The PDK used here is IHP SG13G2 with a modified .lib file: the timing, capacitance and power values were changed, while the .lef, .gds and wire RC files are unchanged. All results below are for the modified .lib, and differ from what the original PDK gives.

$ cat config.mk
export PLATFORM = ihp-sg13g2
export DESIGN_NAME = wb_port_arbiter
export DESIGN_NICKNAME = d
export VERILOG_FILES = /design/src/rtl/wb_port_arbiter_pkg.sv /design/src/rtl/wb_port_arbiter_rr_arbiter.sv /design/src/rtl/wb_port_arbiter.sv
export SDC_FILE = /design/constraint.sdc
export NUM_CORES = 1
export LEC_CHECK = 0
export ABC_AREA = 1
export BUFFER_PORTS_ARGS = -buffer_cell sg13g2_buf_4
export CORE_MARGIN = 25
export CORE_UTILIZATION = 50
export DETAILED_ROUTE_END_ITERATION = 12
export GPL_ROUTABILITY_DRIVEN = 0
export HOLD_SLACK_MARGIN = 0.12
export LIB_FILES = /design/modified/sg13g2_stdcell_typ_1p20V_25C.lib
export PLACE_DENSITY = 0.84
export SLEW_MARGIN = 20
export SYNTH_ARGS = -nofsm -noshare
export SYNTH_HDL_FRONTEND = slang
export SYNTH_HIERARCHICAL = 1
export SYNTH_SLANG_ARGS = --single-unit
$ cat constraint.sdc
create_clock -name clk -period 1.7 [get_ports clk]
set_input_delay 0.34 -clock clk [delete_from_list [all_inputs] [get_ports clk]]
set_output_delay 0.34 -clock clk [all_outputs]
set_load 0.01 [all_outputs]
$ cat src/rtl/wb_port_arbiter_pkg.sv
// Shared types and constants for the writeback-port arbiter.
package wb_port_arbiter_pkg;

    localparam logic RESET = 1'b0;

    localparam int WB_ADDRESS_WIDTH = 5;
    localparam int WB_DATA_WIDTH    = 32;

    typedef enum logic {
        IDLE  = 1'b0,
        WRITE = 1'b1
    } wb_state_t;

    // Convenience bundle for requesters using the default widths.
    typedef struct packed {
        logic [WB_ADDRESS_WIDTH-1:0] id;
        logic [WB_DATA_WIDTH-1:0]    data;
    } wb_req_t;

endpackage

$ cat src/rtl/wb_port_arbiter_rr_arbiter.sv
// Round-robin arbiter: one-hot grant searching from the slot after the last winner.
module rr_arbiter
    import wb_port_arbiter_pkg::*;
#(
    parameter int N = 3
) (
    input  logic         clk,
    input  logic         rst,
    input  logic [N-1:0] req,
    input  logic         advance,
    output logic [N-1:0] grant
);

    localparam int IW = (N > 1) ? $clog2(N) : 1;
    localparam logic [IW-1:0] LAST_IDX = IW'(N - 1);

    logic [IW-1:0] last_grant;
    logic [IW-1:0] grant_idx;
    logic [IW-1:0] idx;
    logic          found;

    // NOTE: every signal written here gets a default first, so no latch is inferred.
    always_comb begin
        grant     = '0;
        grant_idx = last_grant;
        found     = 1'b0;
        idx       = '0;
        if (rst != RESET) begin
            for (int i = 1; i <= N; i++) begin
                idx = ((int'(last_grant) + i) >= N) ? IW'(int'(last_grant) + i - N)
                                                    : IW'(int'(last_grant) + i);
                if (!found && req[idx]) begin
                    found      = 1'b1;
                    grant[idx] = 1'b1;
                    grant_idx  = idx;
                end
            end
        end
    end

    // NOTE: sequential state uses non-blocking assignments only.
    always_ff @(posedge clk) begin
        if (rst == RESET) begin
            last_grant <= LAST_IDX;
        end else if (advance) begin
            last_grant <= grant_idx;
        end
    end

endmodule

$ cat src/rtl/wb_port_arbiter.sv
// Writeback-port arbiter: round-robin grant plus a registered register-file write stage.
// Optional stall counter enabled by defining WB_ARB_PERF_EN.
module wb_port_arbiter
    import wb_port_arbiter_pkg::*;
#(
    parameter int NUM_SRC       = 3,
    parameter int ADDRESS_WIDTH = 5,
    parameter int DATA_WIDTH    = 32,
    parameter int PERF_WIDTH    = 32
) (
    input  logic                            clk,
    input  logic                            rst,
    input  logic [NUM_SRC-1:0]              src_valid,
    input  logic [NUM_SRC*ADDRESS_WIDTH-1:0] src_id,
    input  logic [NUM_SRC*DATA_WIDTH-1:0]   src_data,
    output logic [NUM_SRC-1:0]              src_ready,
    output logic                            write_en,
    output logic [ADDRESS_WIDTH-1:0]        write_id,
    output logic [DATA_WIDTH-1:0]           write_data,
    output logic                            busy
`ifdef WB_ARB_PERF_EN
    ,
    output logic [PERF_WIDTH-1:0]           stall_count
`endif
);

    wb_state_t                state;
    wb_state_t                next_state;
    logic [NUM_SRC-1:0]       grant;
    logic                     handshake;
    logic [ADDRESS_WIDTH-1:0] sel_id;
    logic [DATA_WIDTH-1:0]    sel_data;
    logic                     sel_nonzero;

    rr_arbiter #(.N(NUM_SRC)) u_rr (
        .clk     (clk),
        .rst     (rst),
        .req     (src_valid),
        .advance (handshake),
        .grant   (grant)
    );

    assign src_ready = grant;
    assign handshake = |(src_valid & grant);

    always_comb begin
        sel_id   = '0;
        sel_data = '0;
        for (int k = 0; k < NUM_SRC; k++) begin
            if (grant[k]) begin
                sel_id   = src_id[k*ADDRESS_WIDTH +: ADDRESS_WIDTH];
                sel_data = src_data[k*DATA_WIDTH +: DATA_WIDTH];
            end
        end
    end

    // Writes to x0 complete the handshake but never reach the register file.
    assign sel_nonzero = (sel_id != '0);

    always_ff @(posedge clk) begin
        if (rst == RESET) begin
            state <= IDLE;
        end else begin
            state <= next_state;
        end
    end

    always_comb begin
        next_state = (handshake && sel_nonzero) ? WRITE : IDLE;
    end

    always_comb begin
        write_en = (state == WRITE);
        busy     = write_en;
    end

    // Id/data hold their previous value when the stage is idle or absorbs an x0 write.
    always_ff @(posedge clk) begin
        if (rst == RESET) begin
            write_id   <= '0;
            write_data <= '0;
        end else if (handshake && sel_nonzero) begin
            write_id   <= sel_id;
            write_data <= sel_data;
        end
    end

`ifdef WB_ARB_PERF_EN
    localparam int CW = $clog2(NUM_SRC + 1);

    logic [CW-1:0]         stalls;
    logic [PERF_WIDTH:0]   stall_sum;

    always_comb begin
        stalls = '0;
        for (int k = 0; k < NUM_SRC; k++) begin
            stalls = stalls + CW'(src_valid[k] & ~src_ready[k]);
        end
        stall_sum = {1'b0, stall_count} + (PERF_WIDTH+1)'(stalls);
    end

    always_ff @(posedge clk) begin
        if (rst == RESET) begin
            stall_count <= '0;
        end else if (stall_sum[PERF_WIDTH]) begin
            stall_count <= '1;
        end else begin
            stall_count <= stall_sum[PERF_WIDTH-1:0];
        end
    end
`endif

endmodule

$ cat ihp-sg13g2_excerpts/config.mk
# From ihp-sg13g2/config.mk (excerpt)
# The design's config.mk overrides what is set with ?=.
export DONT_USE_CELLS += \
sg13g2_lgcp_1 \
sg13g2_sighold \
sg13g2_slgcp_1 \
sg13g2_dfrbp_2
export MIN_ROUTING_LAYER    ?= Metal2
export MAX_ROUTING_LAYER    ?= Metal5
$ cat ihp-sg13g2_excerpts/tech.lef
# From ihp-sg13g2/lef/sg13g2_tech.lef (excerpt)
LAYER Metal1
  TYPE ROUTING ;
  DIRECTION HORIZONTAL ;
  PITCH 0.42 ;
  WIDTH 0.16 ;
END Metal1
LAYER Metal2
  TYPE ROUTING ;
  DIRECTION VERTICAL ;
  PITCH 0.48 ;
  WIDTH 0.20 ;
END Metal2
LAYER Metal3
  TYPE ROUTING ;
  DIRECTION HORIZONTAL ;
  PITCH 0.42 ;
  WIDTH 0.20 ;
END Metal3
LAYER Metal4
  TYPE ROUTING ;
  DIRECTION VERTICAL ;
  PITCH 0.48 ;
  WIDTH 0.20 ;
END Metal4
LAYER Metal5
  TYPE ROUTING ;
  DIRECTION HORIZONTAL ;
  PITCH 0.42 ;
  WIDTH 0.20 ;
END Metal5
# From ihp-sg13g2/lef/sg13g2_stdcell.lef (excerpt)
SITE CoreSite
  CLASS CORE ;
  SIZE 0.48 BY 3.78 ;
END CoreSite
$ cat ihp-sg13g2_excerpts/setRC.tcl
# From ihp-sg13g2/setRC.tcl (excerpt)
# kohm/um and pF/um, for estimates until the routed wires are extracted.
set_layer_rc -layer Metal2 -resistance 2.53519E-03 -capacitance 1.69121E-04
set_layer_rc -layer Metal3 -resistance 1.54329E-03 -capacitance 1.82832E-04
set_layer_rc -layer Metal4 -resistance 6.31424E-04 -capacitance 1.66454E-04
set_layer_rc -layer Metal5 -resistance 6.84051E-04 -capacitance 8.57431E-05
set_wire_rc -signal -resistance 2.07259E-03 -capacitance 1.73072E-04
set_wire_rc -clock -resistance 2.48603E-03 -capacitance 1.44812E-04
$ cat ihp-sg13g2_excerpts/modified/cells.lib
/* Modified .lib (not the original IHP SG13G2 values) */
/* An excerpt, not the whole library; the values are the modified ones that the flow read. Cells:
   for some kinds of gate, the type with the most instances after synthesis (run 1). It also covers
   part of the worst setup path after layout (run 1). Some of that path's arcs have their delay
   table, with only the index points near the path's slews and loads. Further tables are examples,
   with their first few index points only. Other cells, attributes and tables are omitted. */
/* /design/modified/sg13g2_stdcell_typ_1p20V_25C.lib (modified) */
library (sg13g2_stdcell_typ_1p20V_25C) {
  delay_model : table_lookup;
  capacitive_load_unit (1,pf);
  leakage_power_unit : "1pW";
  time_unit : "1ns";
  voltage_unit : "1V";
  nom_voltage : 1.2;
  power_lut_template (POWER_7x7ds1) {
    variable_1 : input_transition_time;
    variable_2 : total_output_net_capacitance;
  }
  lu_table_template (TIMING_DELAY_7x7ds1) {
    variable_1 : input_net_transition;
    variable_2 : total_output_net_capacitance;
  }
  power_lut_template (passive_POWER_7x1ds1) {
    variable_1 : input_transition_time;
  }
  cell (sg13g2_a22oi_1) {
    area : 10.8486;
    cell_leakage_power : 147.197;
    pin (Y) {
      direction : "output";
      function : "!((A1*A2)+(B1*B2))";
      max_capacitance : 0.3;
      timing () {
        related_pin : "A1";
        timing_sense : negative_unate;
        timing_type : combinational;
        cell_rise (TIMING_DELAY_7x7ds1) {
          index_1 ("0.0186, 0.0966, 0.174");
          index_2 ("0.001, 0.0234");
          values ( \
            "0.0465048, 0.159573", \
            "0.0705441, 0.188216", \
            "0.0848394, 0.212058" \
          );
        }
      }
      internal_power () {
        related_pin : "B2";
        rise_power (POWER_7x7ds1) {
          index_1 ("0.0186, 0.0966");
          index_2 ("0.001, 0.0234");
          values ( \
            "0.00143665, 0.00157231", \
            "0.00128964, 0.00144678" \
          );
        }
      }
    }
    pin (A1) {
      direction : "input";
      capacitance : 0.00356915;
    }
    pin (A2) {
      direction : "input";
      capacitance : 0.00356004;
    }
    pin (B1) {
      direction : "input";
      capacitance : 0.00349355;
    }
    pin (B2) {
      direction : "input";
      capacitance : 0.0034677;
    }
  }
  cell (sg13g2_buf_1) {
    area : 7.2576;
    cell_leakage_power : 95.9758;
    pin (X) {
      direction : "output";
      function : "A";
      max_capacitance : 0.3;
      timing () {
        related_pin : "A";
        timing_sense : positive_unate;
        timing_type : combinational;
        cell_fall (TIMING_DELAY_7x7ds1) {
          index_1 ("0.0186, 0.0966, 0.174");
          index_2 ("0.001, 0.0234, 0.039");
          values ( \
            "0.032146, 0.0658135, 0.0870921", \
            "0.0521436, 0.086703, 0.108022", \
            "0.0643068, 0.099713, 0.121098" \
          );
        }
      }
    }
    pin (A) {
      direction : "input";
      capacitance : 0.00251236;
    }
  }
  cell (sg13g2_buf_8) {
    area : 23.5872;
    pin (X) {
      direction : "output";
      function : "A";
      max_capacitance : 2.4;
      timing () {
        related_pin : "A";
        timing_sense : positive_unate;
        timing_type : combinational;
        cell_fall (TIMING_DELAY_7x7ds1) {
          index_1 ("0.0186, 0.0966, 0.174");
          index_2 ("0.001, 0.1872, 0.312");
          values ( \
            "0.0384549, 0.0784362, 0.100224", \
            "0.0611208, 0.10184, 0.123665", \
            "0.0762116, 0.118251, 0.140085" \
          );
        }
      }
    }
    pin (A) {
      direction : "input";
      capacitance : 0.00950802;
    }
  }
  cell (sg13g2_dfrbpq_1) {
    area : 48.9888;
    cell_leakage_power : 510.516;
    pin (Q) {
      direction : "output";
      function : "IQ";
      max_capacitance : 0.3;
      timing () {
        related_pin : "CLK";
        timing_sense : non_unate;
        timing_type : rising_edge;
        cell_rise (TIMING_DELAY_7x7ds1) {
          index_1 ("0.0186, 0.0966");
          index_2 ("0.001, 0.0234");
          values ( \
            "0.146933, 0.208263", \
            "0.18225, 0.24412" \
          );
        }
      }
    }
    pin (CLK) {
      direction : "input";
      capacitance : 0.00315744;
      internal_power () {
        rise_power (passive_POWER_7x1ds1) {
          index_1 ("0.0186, 0.0966");
          values ( \
            "0.00718042, 0.00692933" \
          );
        }
      }
    }
    pin (D) {
      direction : "input";
      capacitance : 0.00161837;
    }
    pin (RESET_B) {
      direction : "input";
      capacitance : 0.00579879;
    }
    ff (IQ,IQN) {
      clear : "RESET_B'";
      clocked_on : "CLK";
      next_state : "D";
    }
  }
  cell (sg13g2_inv_1) {
    area : 5.4432;
    cell_leakage_power : 37.1719;
    pin (Y) {
      direction : "output";
      function : "!(A)";
      max_capacitance : 0.3;
      timing () {
        related_pin : "A";
        timing_sense : negative_unate;
        timing_type : combinational;
        cell_rise (TIMING_DELAY_7x7ds1) {
          index_1 ("0.0186, 0.0966");
          index_2 ("0.001, 0.0234");
          values ( \
            "0.0137783, 0.0568809", \
            "0.0266884, 0.0853439" \
          );
        }
      }
    }
    pin (A) {
      direction : "input";
      capacitance : 0.0026954;
    }
  }
  cell (sg13g2_nand2_1) {
    area : 7.2576;
    cell_leakage_power : 79.6207;
    pin (Y) {
      direction : "output";
      function : "!(A*B)";
      max_capacitance : 0.3;
    }
    pin (A) {
      direction : "input";
      capacitance : 0.00268391;
    }
    pin (B) {
      direction : "input";
      capacitance : 0.00276965;
    }
  }
  cell (sg13g2_nand2_2) {
    area : 10.8864;
    pin (Y) {
      direction : "output";
      function : "!(A*B)";
      max_capacitance : 0.6;
      timing () {
        related_pin : "B";
        timing_sense : negative_unate;
        timing_type : combinational;
        cell_fall (TIMING_DELAY_7x7ds1) {
          index_1 ("0.0186, 0.0966");
          index_2 ("0.001, 0.0468");
          values ( \
            "0.0365584, 0.145172", \
            "0.0625175, 0.185467" \
          );
        }
      }
    }
    pin (A) {
      direction : "input";
      capacitance : 0.00520021;
    }
    pin (B) {
      direction : "input";
      capacitance : 0.00531321;
    }
  }
  cell (sg13g2_nor2_1) {
    area : 7.2576;
    pin (Y) {
      direction : "output";
      function : "!(A+B)";
      max_capacitance : 0.3;
      timing () {
        related_pin : "A";
        timing_sense : negative_unate;
        timing_type : combinational;
        cell_rise (TIMING_DELAY_7x7ds1) {
          index_1 ("0.0186, 0.0966, 0.174");
          index_2 ("0.001, 0.0234, 0.039");
          values ( \
            "0.0314609, 0.129688, 0.197022", \
            "0.049208, 0.15303, 0.220591", \
            "0.058851, 0.173397, 0.241819" \
          );
        }
      }
    }
    pin (A) {
      direction : "input";
      capacitance : 0.00240214;
    }
    pin (B) {
      direction : "input";
      capacitance : 0.00230606;
    }
  }
  cell (sg13g2_nor2b_1) {
    area : 9.072;
    pin (Y) {
      direction : "output";
      function : "!(A+!B_N)";
      max_capacitance : 0.3;
      timing () {
        related_pin : "A";
        timing_sense : negative_unate;
        timing_type : combinational;
        cell_rise (TIMING_DELAY_7x7ds1) {
          index_1 ("0.0186, 0.0966");
          index_2 ("0.001, 0.0234");
          values ( \
            "0.0264915, 0.126066", \
            "0.0436906, 0.15252" \
          );
        }
      }
    }
    pin (A) {
      direction : "input";
      capacitance : 0.00230955;
    }
    pin (B_N) {
      direction : "input";
      capacitance : 0.00179008;
    }
  }
  cell (sg13g2_nor2b_2) {
    area : 12.7008;
    pin (Y) {
      direction : "output";
      function : "!(A+!B_N)";
      max_capacitance : 0.6;
      timing () {
        related_pin : "B_N";
        timing_sense : positive_unate;
        timing_type : combinational;
        cell_fall (TIMING_DELAY_7x7ds1) {
          index_1 ("0.0186, 0.0966, 0.174");
          index_2 ("0.001, 0.0468, 0.078");
          values ( \
            "0.0525372, 0.0973327, 0.124429", \
            "0.08013, 0.125713, 0.152861", \
            "0.0986115, 0.145241, 0.172457" \
          );
        }
      }
    }
    pin (A) {
      direction : "input";
      capacitance : 0.0044806;
    }
    pin (B_N) {
      direction : "input";
      capacitance : 0.00211757;
    }
  }
  cell (sg13g2_nor3_1) {
    area : 9.072;
    cell_leakage_power : 91.2807;
    pin (Y) {
      direction : "output";
      function : "!(A+B+C)";
      max_capacitance : 0.3;
      internal_power () {
        related_pin : "C";
        rise_power (POWER_7x7ds1) {
          index_1 ("0.0186, 0.0966");
          index_2 ("0.001, 0.0234");
          values ( \
            "0.00173595, 0.00192691", \
            "0.00165706, 0.00180153" \
          );
        }
      }
    }
    pin (A) {
      direction : "input";
      capacitance : 0.00237867;
    }
    pin (B) {
      direction : "input";
      capacitance : 0.00238759;
    }
    pin (C) {
      direction : "input";
      capacitance : 0.00229002;
    }
  }
  cell (sg13g2_o21ai_1) {
    area : 9.072;
    cell_leakage_power : 111.443;
    pin (Y) {
      direction : "output";
      function : "!((A1+A2)*B1)";
      max_capacitance : 0.3;
      timing () {
        related_pin : "A1";
        timing_sense : negative_unate;
        timing_type : combinational;
        cell_rise (TIMING_DELAY_7x7ds1) {
          index_1 ("0.0186, 0.0966, 0.174");
          index_2 ("0.001, 0.0234, 0.039");
          values ( \
            "0.0655047, 0.219154, 0.324364", \
            "0.0934413, 0.250911, 0.356399", \
            "0.111606, 0.27809, 0.383963" \
          );
        }
      }
    }
    pin (A1) {
      direction : "input";
      capacitance : 0.00357384;
    }
    pin (A2) {
      direction : "input";
      capacitance : 0.00354104;
    }
    pin (B1) {
      direction : "input";
      capacitance : 0.00340221;
    }
  }
  cell (sg13g2_tiehi) {
    area : 7.2576;
    cell_leakage_power : 42.9689;
    pin (L_HI) {
      direction : "output";
      function : "1";
    }
  }
}
# results with the modified .lib
# Cells and area after synthesis (run 1), for the excerpt's cell types
# synth_cell_usage
lib_cell	count	total_area_um2
nor3_1	49	444.5
dfrbpq_1	40	1959.6
nor2_1	35	254.0
a22oi_1	33	358.0
nand2_1	33	239.5
o21ai_1	32	290.3
inv_1	25	136.1
buf_1	21	152.4
nor2b_1	10	90.7
buf_8	9	212.3
nor2b_2	9	114.3
nand2_2	3	32.7
tiehi	2	14.5
other types (6)	97	1217.5
total	398	5516.3

# Worst setup path after layout (run 1), arc by arc
# With extracted wires. A load is pins plus wire; the timer also models wire resistance, so a delay can differ from the table's value at that load.
# layout_launch
kind	in2reg
port_arrival_ns	0.3400
# layout_path_arcs
lib_cell	arc	edges	input_wire_delay_ns	in_slew_ns	fanout	output_load_pF	arc_delay_ns
buf_4	A to X	fall to fall	0.0000	0.0001	2	0.0113	0.0370
inv_1	A to Y	fall to rise	0.0001	0.0139	3	0.0142	0.0378
nor3_2	C to Y	rise to fall	0.0002	0.0419	2	0.0068	0.0270
nor2_1	A to Y	fall to rise	0.0000	0.0268	1	0.0080	0.0643
nand2_2	B to Y	rise to fall	0.0001	0.0617	3	0.0145	0.0851
nor2_2	B to Y	fall to rise	0.0001	0.0614	3	0.0135	0.0633
inv_2	A to Y	rise to fall	0.0001	0.0575	2	0.0100	0.0262
nor2_2	B to Y	fall to rise	0.0001	0.0181	1	0.0052	0.0327
nor2_1	B to Y	rise to fall	0.0001	0.0298	1	0.0041	0.0244
inv_1	A to Y	fall to rise	0.0000	0.0230	1	0.0029	0.0182
nor2_1	B to Y	rise to fall	0.0000	0.0137	1	0.0047	0.0217
nor2_2	B to Y	fall to rise	0.0000	0.0223	3	0.0232	0.0751
[... 3 more ...]	n/a	n/a	n/a	n/a	n/a	n/a	n/a
inv_4	A to Y	rise to fall	0.0001	0.0233	4	0.0200	0.0193
nor2b_1	A to Y	fall to rise	0.0002	0.0144	1	0.0031	0.0349
nor2b_1	A to Y	rise to fall	0.0000	0.0326	1	0.0052	0.0272
nor2_2	B to Y	fall to rise	0.0000	0.0225	2	0.0076	0.0393
nor2_1	A to Y	rise to fall	0.0001	0.0360	1	0.0061	0.0329
nor2b_2	B_N to Y	fall to fall	0.0001	0.0299	2	0.0196	0.0746
buf_8	A to X	fall to fall	0.0004	0.0346	8	0.0476	0.0528
buf_8	A to X	fall to fall	0.0001	0.0199	2	0.0130	0.0414
buf_1	A to X	fall to fall	0.0002	0.0125	8	0.0306	0.0740
buf_1	A to X	fall to fall	0.0001	0.0612	1	0.0033	0.0465
nor3_1	C to Y	fall to rise	0.0000	0.0133	1	0.0075	0.0839
nor3_2	B to Y	rise to fall	0.0001	0.0983	1	0.0023	0.0416
# layout_path_end
t_arrival_ns	1.6002
required_ns	1.7235
slack_ns	0.1233

# results with the modified .lib
==> out/results.ini, run 1 <==
[run_status]
run_status = completed

[routing]
wire_per_inst_um = 25.66
first_pass_iters = 4
drt-metal2-wl_mm = 8.295
metal3WireLength_mm = 7.612
vias = 3328
drc = 0
metal4_length_um = 232
drt_wl_total_mm = 16.14
viasPerCell = 5.291
drt.antenna.violating_nets = 0
dr.first_iter.drc_count = 187

[sta]
min_period_ns = 1.577
fin_skew_ns = 0.003067
slew_viol_final = 0
drv_fanout = 0
relSlewSlack_pct = 90.13
fmax_mhz = 634.2
min_period_over_period_pct = 92.75
rsz0062_at_grt = no
hold_viol_final = 0
worstMarginPinSlew_ns = 0.2476
setup_viol = 0

[layout]
drive_above_1_share_pct = 44.99
diodes = 0
num-nets-final = 747
design_area_um2 = 8315
area_growth_pct = 50.71

[die]
ios = 158
die_w_um = 155.1
die_y_um = 155.1
initial_core_util_pct = 51.90
n_tap_cell = 0
rows = 27
core_um2 = 10630
dieArea_um2 = 24040

[synth]
netlist_area_um2 = 5518
synth-seq-cells = 40
yosys.area.top_type = dfrbpq_1
syn_inst = 398
yosysUniqueCellTypes = 19
synthTopCellsByArea = dfrbpq_1 36%, nor3_2 10%, nor2_2 9.5%
avgSynthCellArea_um2 = 13.86
yosys_warnings = 4
yosysTopAreaCellShare_pct = 35.52
synth-seq-area-share_pct = 35.52

[clocking]
cts_tree = built
cts-htree-levels = 3
cts_sinks = 40
ctsHoldBuffers = 0
clkLatencyLatePin_ns = 0.13
path_clk_slew_ns = 0.03
numCtsBuffers = 9
clk_path_buf_depth = 2
root_buffer = buf_4

[worst_setup_path]
cp.required_ns = 1.72
r2r-start = u_rr/last_grant[0]
worstSetupPathType = input pin to register
end_kind = register
arrival_ns = 1.60
crit_start = src_valid[2]
startpoint_type = input pin
worst-path-max-fanout = 8

[global_routing]
gr-total-overflow = 0
antenna_found_initial = 0
first_global_vias = 3465
grt_max_degree = 9
track_usage_pct = 9.018
grt_first_pass_wirelength_mm = 24.03

[run]
cap_violations = 0

[place]
numPortBuffers = 157
post_dp_cell_area_um2 = 8159
dp_hpwl_mm = 13.98

[power]
p_per_area_nw_per_um2 = 479.4
vdd_drop_max_v = 0.005450
p_leak_nw = 178.9
p_total_w = 0.003986

[hold_path]
holdCritStartpoint = write_data[11]
worstHoldPathType = register to register

[where the power goes]
group	internal [W]	switching [W]
Sequential	0.00105	0.000100
Clock	0.000108	0.000235
Combinational	0.000787	0.00171
[cells in the mapped netlist]
cell type	instances
inv_2	5
tiehi	2
nand2_1	33
buf_1	21
buf_8	9
o21ai_1	32
nor3_1	49
nor2_1	35
nor2b_1	10
inv_4	4
nor2_2	48
nand2_2	3
dfrbpq_1	40
inv_1	25
nor2b_2	9
a21oi_1	5
buf_4	1
nor3_2	34
a22oi_1	33
[layout make-up]
cell class	count	area [um^2]
timing repair buffer	215	2763
inverter	34	215.9
clock buffer	9	130.6
sequential	40	1963
tie	40	290.3
fill	487	2315
multi-input combinational	291	2952
[layout by cell type (no fill, tap or decap)]
| master | synthesis | layout |
|---|---|---|
| inv_1 | 25 | 25 |
| buf_1 | 21 | 47 |
| dfrbpq_1 | 40 | 38 |
| nand2_1 | 33 | 33 |
| buf_4 | 1 | 166 |
| inv_4 | 4 | 4 |
| a22oi_1 | 33 | 33 |
| o21ai_1 | 32 | 32 |
| dfrbpq_2 | 0 | 2 |
| nor2b_1 | 10 | 10 |
| a21oi_1 | 5 | 5 |
| inv_2 | 5 | 5 |
| nor2_1 | 35 | 34 |
| nor2_2 | 48 | 49 |
| nor3_2 | 34 | 34 |
| nor3_1 | 49 | 49 |
| nor2b_2 | 9 | 9 |
| buf_8 | 9 | 3 |
| nand2_2 | 3 | 3 |
| tiehi | 2 | 40 |
| buf_2 | 0 | 8 |
[per-layer routing]
metal	up-vias	track usage [%]	share of wire, %
Metal5	-	0	0
Metal3	61	14.94	47
Metal4	0	0	1.4
Metal1	1785	-	-
Metal2	1482	21.89	51
[state kept, by name, indices dropped and copies added, names as in the netlist]
register	cells
busy	1
u_rr/last_grant	2
write_data	32
write_id	5
[cells by family after synthesis]
family                 after synthesis  share of synthesized area (%)
and+or+nand+nor                    221                          40.85
other                                2                         0.2631
DFF                                 40                          35.52
buffers and inverters               65                          10.79
AOI/OAI and AO/OA                   70                          12.57
[timing repair]
item | CTS | global route
setup buffers | 0 | 2
endpoints found under the setup margin | 0 | 34
resized for setup | 0 | 4
[through the flow]
step	hold slack, ns	instances	setup WS [ns]	util (%)	TNS [ns]
after floorplan	0.2616	436	0.2464	-	0
after CTS	0.2635	627	0.06163	77.98	0
after global routing	0.2695	629	0.01248	78.22	0
after detailed placement	0.2555	618	-0.02867	76.75	-0.07174
final	0.2617	629	0.1233	78.22	0
after global placement	0.2532	617	0.07131	76.69	0
[path summary, 6_finish.rpt]
kind	slack, ns	cells past startpoint	endpoint
setup / recovery	0.12	27	write_id[1]
hold / removal	0.26	2	write_data[11]
setup reg to reg	0.13	27	write_id[1]
hold reg to reg	0.26	2	write_data[11]
[worst max-delay path, stage by stage]
cell     delay [ns]
buf_4          0.04
inv_1          0.04
nor3_2         0.03
nor2_1         0.06
nand2_2        0.09
nor2_2         0.06
inv_2          0.03
nor2_2         0.03
nor2_1         0.02
inv_1          0.02
nor2_1         0.02
nor2_2         0.08
inv_2          0.03
nor2_2         0.08
buf_2          0.07
inv_4          0.02
nor2b_1        0.03
nor2b_1        0.03
nor2_2         0.04
nor2_1         0.03
nor2b_2        0.07
buf_8          0.05
buf_8          0.04
buf_1          0.07
buf_1          0.05
nor3_1         0.08
nor3_2         0.04
No activity file was read; power rests on OpenSTA's default activity.
==> run 2: changes to the inputs <==
CORE_ASPECT_RATIO = 0.5   (was default)
# results with the modified .lib
==> out/results.ini, run 2 (synthesis gave the netlist of run 1 again) <==
[run_status]
run_status = completed

[sta]
min_period_over_period_pct = 91.14  ; -1.6 points
rsz0062_at_grt = no
min_period_ns = 1.549  ; -0.02725 ns
drv_fanout = 0  ; unchanged
fin_skew_ns = 0.001214  ; -0.001853 ns
worstMarginPinSlew_ns = 0.2385  ; -0.009047 ns
tns_ns = 0  ; unchanged
setup_viol = 0  ; unchanged
relSlewSlack_pct = 90.49  ; +0.36 points
hold_viol_final = 0  ; unchanged
slew_viol_final = 0  ; unchanged
fmax_mhz = 645.4  ; +1.8%

[worst_setup_path]
worstSetupPathType = input pin to register
critPathMaxStageDelay_ns = 0.11  ; +0.02 ns
startpoint_type = input pin
end_kind = register
cp.required_ns = 1.68  ; -0.04 ns
crit_slowest_cell = buf_1
crit_top_cell = nor2_2
worst-path-max-fanout = 8  ; unchanged
arrival_ns = 1.53  ; -0.07 ns
path_cells = buf_4, inv_1, nor3_2, nor2_1, nand2_2, nor2_2, inv_2, nor2_2, nor2_1, inv_1, nor2_1, nor2_2, nor2_2, inv_4, nor2b_2, nor2_2, nor2b_2, nor2_1, nand2_1, nor2b_2, buf_1, buf_1, nor3_1, nor3_2

[die]
n_tap_cell = 0  ; unchanged
ios = 158  ; unchanged
core_um2 = 10620  ; -0.12%
dieArea_um2 = 24680  ; +2.6%
die_w_um = 198.6  ; +28%
initial_core_util_pct = 51.97  ; +0.062 points
die_y_um = 124.3  ; -20%
rows = 19  ; -30%

[global_routing]
grt_first_pass_wirelength_mm = 23.46  ; -2.4%
grt_max_degree = 9  ; unchanged
gr-total-overflow = 0  ; unchanged
antenna_found_initial = 0  ; unchanged
first_global_vias = 3363  ; -2.9%
track_usage_pct = 8.325  ; -0.69 points

[layout]
reg.largest.list = write_data: 32 flops, write_id: 5 flops, u_rr/last_grant: 2 flops
fillers = 498  ; +2.3%
diodes = 0  ; unchanged
regMostFlops = write_data
num-nets-final = 736  ; -1.5%
largest_register_ffs = 32  ; unchanged
layout_common_cells = 157 x buf_4, 49 x nor3_1, 48 x nor2_2
drive_above_1_share_pct = 44.98  ; about the same
design_area_um2 = 8277  ; -0.46%
area_growth_pct = 50.02
final_common_cell = buf_4

[power]
vdd_drop_max_v = 0.007602  ; +39%
combinationalPowerShare_pct = 58.8  ; -3.8 points
power_frac_seq_pct = 29.4  ; +0.7 points
switching_share_pct = 50.18  ; -1.1 points
p_leak_nw = 178.8  ; about the same
p_int_w = 0.001956  ; +0.84%
clkPwrFrac_pct = 11.8  ; +3.2 points
p_per_area_nw_per_um2 = 474.4  ; -1.0%
power_switching_w = 0.001970  ; -3.7%

[routing]
wire_per_inst_um = 25.04  ; -2.4%
vias = 3258  ; -2.1%
drt_wl_total_mm = 15.48  ; -4.1%
dr.first_iter.drc_count = 179  ; -4.3%
drt.antenna.violating_nets = 0  ; unchanged
first_pass_iters = 4  ; unchanged
drc = 0  ; unchanged
viasPerCell = 5.272  ; -0.36%

[clocking]
cts-htree-levels = 3  ; unchanged
clk_path_buf_depth = 2  ; unchanged
cts_sinks = 40  ; unchanged
numCtsBuffers = 9  ; unchanged
clkLatencyLatePin_ns = 0.10  ; -0.03 ns
path_clk_slew_ns = 0.02  ; about the same
cts_tree = built
root_buffer = buf_8

[hold_path]
worstHoldPathType = register to register

[place]
numPortBuffers = 157  ; unchanged
dp_hpwl_mm = 13.71  ; -1.9%
post_dp_cell_area_um2 = 8061  ; -1.2%

[run]
cap_violations = 0  ; unchanged

run 2: changes by cell type in the layout (fill, tap and decap cells not counted), sizes merged:
cell / before / now
buf: 224 / 213
run 2: layout make-up:
class	count	area (um^2)	area share (%)
repair buffers	204	2647	31.98
inverters	34	215.9	2.609
multi-input cells	291	2948	35.62
flip-flops and latches	40	1963	23.72
clock buffers	9	212.3	2.565
tie cells	40	290.3	3.507
run 2: per-layer routing:
| metal | vias up | track usage [%] | routed length (um) |
|---|---|---|---|
| Metal5 | - | 0 | 0 |
| Metal4 | 0 | 0.03584 | 310 |
| Metal3 | 70 | 11.60 | 5783 |
| Metal2 | 1422 | 22.94 | 9382 |
| Metal1 | 1766 | - | - |
run 2: final timing paths:
kind,endpoint,from,depth (start not counted),slack [ns]
max,write_data[5],src_valid[2],24,0.15
min,write_id[0],write_id[0],2,0.26
max reg2reg,write_data[5],u_rr/last_grant[0],22,0.19
min reg2reg,write_id[0],write_id[0],2,0.26
run 2: repair_timing:
| item | in CTS | in global routing |
|---|---|---|
| hold buffers | 0 | 0 |
| resized for setup | 0 | 2 |
| setup buffers | 0 | 0 |
| endpoints found under the setup margin | 0 | 10 |
run 2: worst max-delay path: cells and delay by family:
kind                   cells  cell delay, ns
and+or+nand+nor           17            0.83
buffers and inverters      7            0.36
run 2: through the flow:
stage / util, % / hold WS [ns] / power (W) / cells / worst slack, ns
floorplan: - / 0.2616 / 0.002825 / 436 / 0.2464
global placement: 75.92 / 0.2526 / 0.003377 / 609 / 0.1022
detailed placement: 75.92 / 0.2571 / 0.003451 / 609 / 0.06732
CTS: 77.92 / 0.2636 / 0.003946 / 618 / 0.1407
global route: 77.96 / 0.2711 / 0.004313 / 618 / 0.004569
finish: 77.96 / 0.2590 / 0.003927 / 618 / 0.1506
run 2: power by group through the flow:
stage | logic, W | registers (W) | clock network, W
floorplan | 0.00166 | 0.00116 | 0
global placement | 0.00223 | 0.00115 | 0
detailed placement | 0.00229 | 0.00116 | 0
CTS | 0.00231 | 0.00115 | 0.000479
global route | 0.00263 | 0.00117 | 0.000508
finish | 0.00231 | 0.00115 | 0.000464
==> run 3: changes to the inputs <==
==> constraint.sdc (replaced) <==
create_clock -name clk -period 1.7 [get_ports clk]
set_input_delay 0.085 -clock clk [delete_from_list [all_inputs] [get_ports clk]]
set_output_delay 0.085 -clock clk [all_outputs]
set_load 0.01 [all_outputs]
# results with the modified .lib
==> out/results.ini, run 3 (synthesis gave the netlist of run 1 again) <==
[power]
vdd_drop_max_v = 0.005818  ; -23%
p_per_area_nw_per_um2 = 475.7  ; +0.27%
p_leak_nw = 176.7  ; -1.2%

[routing]
drc = 0  ; unchanged
wire_per_inst_um = 24.94  ; -0.41%
vias = 3256  ; -0.061%
dr.first_iter.drc_count = 163  ; -8.9%
drt.antenna.violating_nets = 0  ; unchanged
viasPerCell = 5.243  ; -0.54%
first_pass_iters = 4  ; unchanged
drt_wl_total_mm = 15.49  ; about the same

[layout]
num-nets-final = 739  ; +0.41%
fillers = 503  ; +1.0%
reg.largest.list = write_data: 32 flops, write_id: 5 flops, u_rr/last_grant: 2 flops
drive_above_1_share_pct = 44.44  ; -0.54 points
layout_common_cells = 157 x buf_4, 49 x nor2_2, 49 x nor3_1
regMostFlops = write_data
seqCellArea_um2 = 1961  ; about the same
design_area_um2 = 8339  ; +0.75%
diodes = 0  ; unchanged
multi_input_area_um2 = 2957  ; +0.31%
final_common_cell = buf_4
area_growth_pct = 51.13
fin_cells = 621  ; +0.49%
largest_register_ffs = 32  ; unchanged

[worst_setup_path]
worstSetupPathType = register to register
cp.required_ns = 1.69  ; about the same
worst-path-max-fanout = 8  ; unchanged
path_cells = nor2_2, nor2_2, nor2b_2, inv_2, nand2_2, nor3_1, nor2_1, nor2b_1, nor2_2, buf_1, buf_1, buf_1, buf_1, buf_1, nand2_1, o21ai_1, nor3_1, nor3_2
crit_top_cell = buf_1
worst-path-buf-inv = 6  ; -1
r2r-start = u_rr/last_grant[0]
crit_start = u_rr/last_grant[0]
arrival_ns = 1.57  ; +0.04 ns
startpoint_type = register
r2r_slack_ns = 0.12  ; -0.07 ns
critPathTopFamily = simple AND/OR/NAND/NOR gates
crit_slowest_cell = dfrbpq_1
end_kind = register
critPathMaxStageDelay_ns = 0.23  ; +0.12 ns

[sta]
worstMarginPinSlew_ns = 0.1863  ; -0.05224 ns
drv_fanout = 0  ; unchanged
tns_ns = 0  ; unchanged
slew_viol_final = 0  ; unchanged
setup_viol = 0  ; unchanged
min_period_over_period_pct = 93.21  ; +2.1 points
hold_viol_final = 0  ; unchanged
min_period_ns = 1.584  ; +0.03505 ns
fin_skew_ns = 0.001821  ; +0.0006073 ns
hold_ws_ns = 0.2322  ; -0.02681 ns
fmax_mhz = 631.1  ; -2.2%
relSlewSlack_pct = 92.57  ; +2.1 points

[die]
rows = 19  ; unchanged
initial_core_util_pct = 51.97  ; unchanged
dieArea_um2 = 24680  ; unchanged
n_tap_cell = 0  ; unchanged
ios = 158  ; unchanged
core_um2 = 10620  ; unchanged
die_y_um = 124.3  ; unchanged
die_w_um = 198.6  ; unchanged

[clocking]
clk_path_buf_depth = 2  ; unchanged
cts_tree = built
path_clk_slew_ns = 0.02  ; about the same
cts-htree-levels = 3  ; unchanged
cts_sinks = 40  ; unchanged
root_buffer = buf_8
numCtsBuffers = 9  ; unchanged
clkLatencyLatePin_ns = 0.10  ; about the same

[global_routing]
grt_max_degree = 9  ; unchanged
grt_first_pass_wirelength_mm = 23.30  ; -0.70%
first_global_vias = 3358  ; -0.15%
gr-total-overflow = 0  ; unchanged
track_usage_pct = 8.361  ; +0.036 points
antenna_found_initial = 0  ; unchanged

[hold_path]
worstHoldPathType = input pin to register
holdCritStartpoint = src_data[90]

[place]
numPortBuffers = 157  ; unchanged
dp_hpwl_mm = 13.41  ; -2.2%
place_inst = 608  ; -0.16%
post_dp_cell_area_um2 = 8060  ; about the same

[run]
cap_violations = 0  ; unchanged

[run_status]
run_status = completed

run 3: cell types whose count changed in the layout (fill, tap and decap cells not counted), sizes merged:
| cell | previous run | this run |
|---|---|---|
| buf | 213 | 215 |
| dlygate4sd3 | 0 | 1 |
run 3: worst paths after layout:
check	to	cells past startpoint
worst max-delay path	write_data[15]	18
worst min-delay path	write_data[26]	5
worst max register to register	write_data[15]	18
worst min register to register	write_id[0]	2
run 3: timing repair:
| item | CTS | global route |
|---|---|---|
| endpoints found under the setup margin | 0 | 25 |
| endpoints found under the hold margin | 1 | 0 |
| setup buffers | 0 | 3 |
| gates resized for setup | 0 | 4 |
| hold buffers | 1 | 0 |
run 3: power by group:
part | internal [W] | total [W] | switching (W)
Combinational | 0.000716 | 0.00233 | 0.00162
Sequential | 0.00105 | 0.00115 | 0.0000997
Clock | 0.000215 | 0.000487 | 0.000272
Total | 0.00198 | 0.00397 | 0.00199
run 3: metal layers:
| metal | up-vias | wire, um | global-route usage (%) |
|---|---|---|---|
| Metal1 | 1773 | - | - |
| Metal2 | 1421 | 9504 | 23.05 |
| Metal4 | 2 | 368 | 0.1254 |
| Metal5 | - | 11 | 0 |
| Metal3 | 60 | 5604 | 11.57 |
run 3: layout make-up:
cell class,instances,area share (%)
Multi-Input combinational cell,291,35.47
Timing Repair Buffer,207,32.40
Sequential cell,40,23.52
Tie cell,40,3.481
Inverter,34,2.589
Clock buffer,9,2.546
run 3: worst reg2reg max path, stage by stage, from the launching register on:
cell and delay [ns]:
dfrbpq_1 0.23, nor2_2 0.05, nor2_2 0.07, nor2b_2 0.03, inv_2 0.02, nand2_2 0.06, nor3_1 0.11, nor2_1 0.04
nor2b_1 0.06, nor2_2 0.08, buf_1 0.12, buf_1 0.09, buf_1 0.08, buf_1 0.09, buf_1 0.10, nand2_1 0.08
o21ai_1 0.05, nor3_1 0.05, nor3_2 0.07
run 3: per-stage QoR:
| stage | utilization [%] | total power [W] | setup WS, ns |
|---|---|---|---|
| finish | 78.54 | 0.003967 | 0.1155 |
| global route | 78.54 | 0.004374 | -0.001715 |
| detailed placement | 75.91 | 0.003439 | 0.1119 |
| floorplan | - | 0.002825 | 0.3493 |
| CTS | 78.06 | 0.003944 | 0.1043 |
| global placement | 75.91 | 0.003362 | 0.1606 |
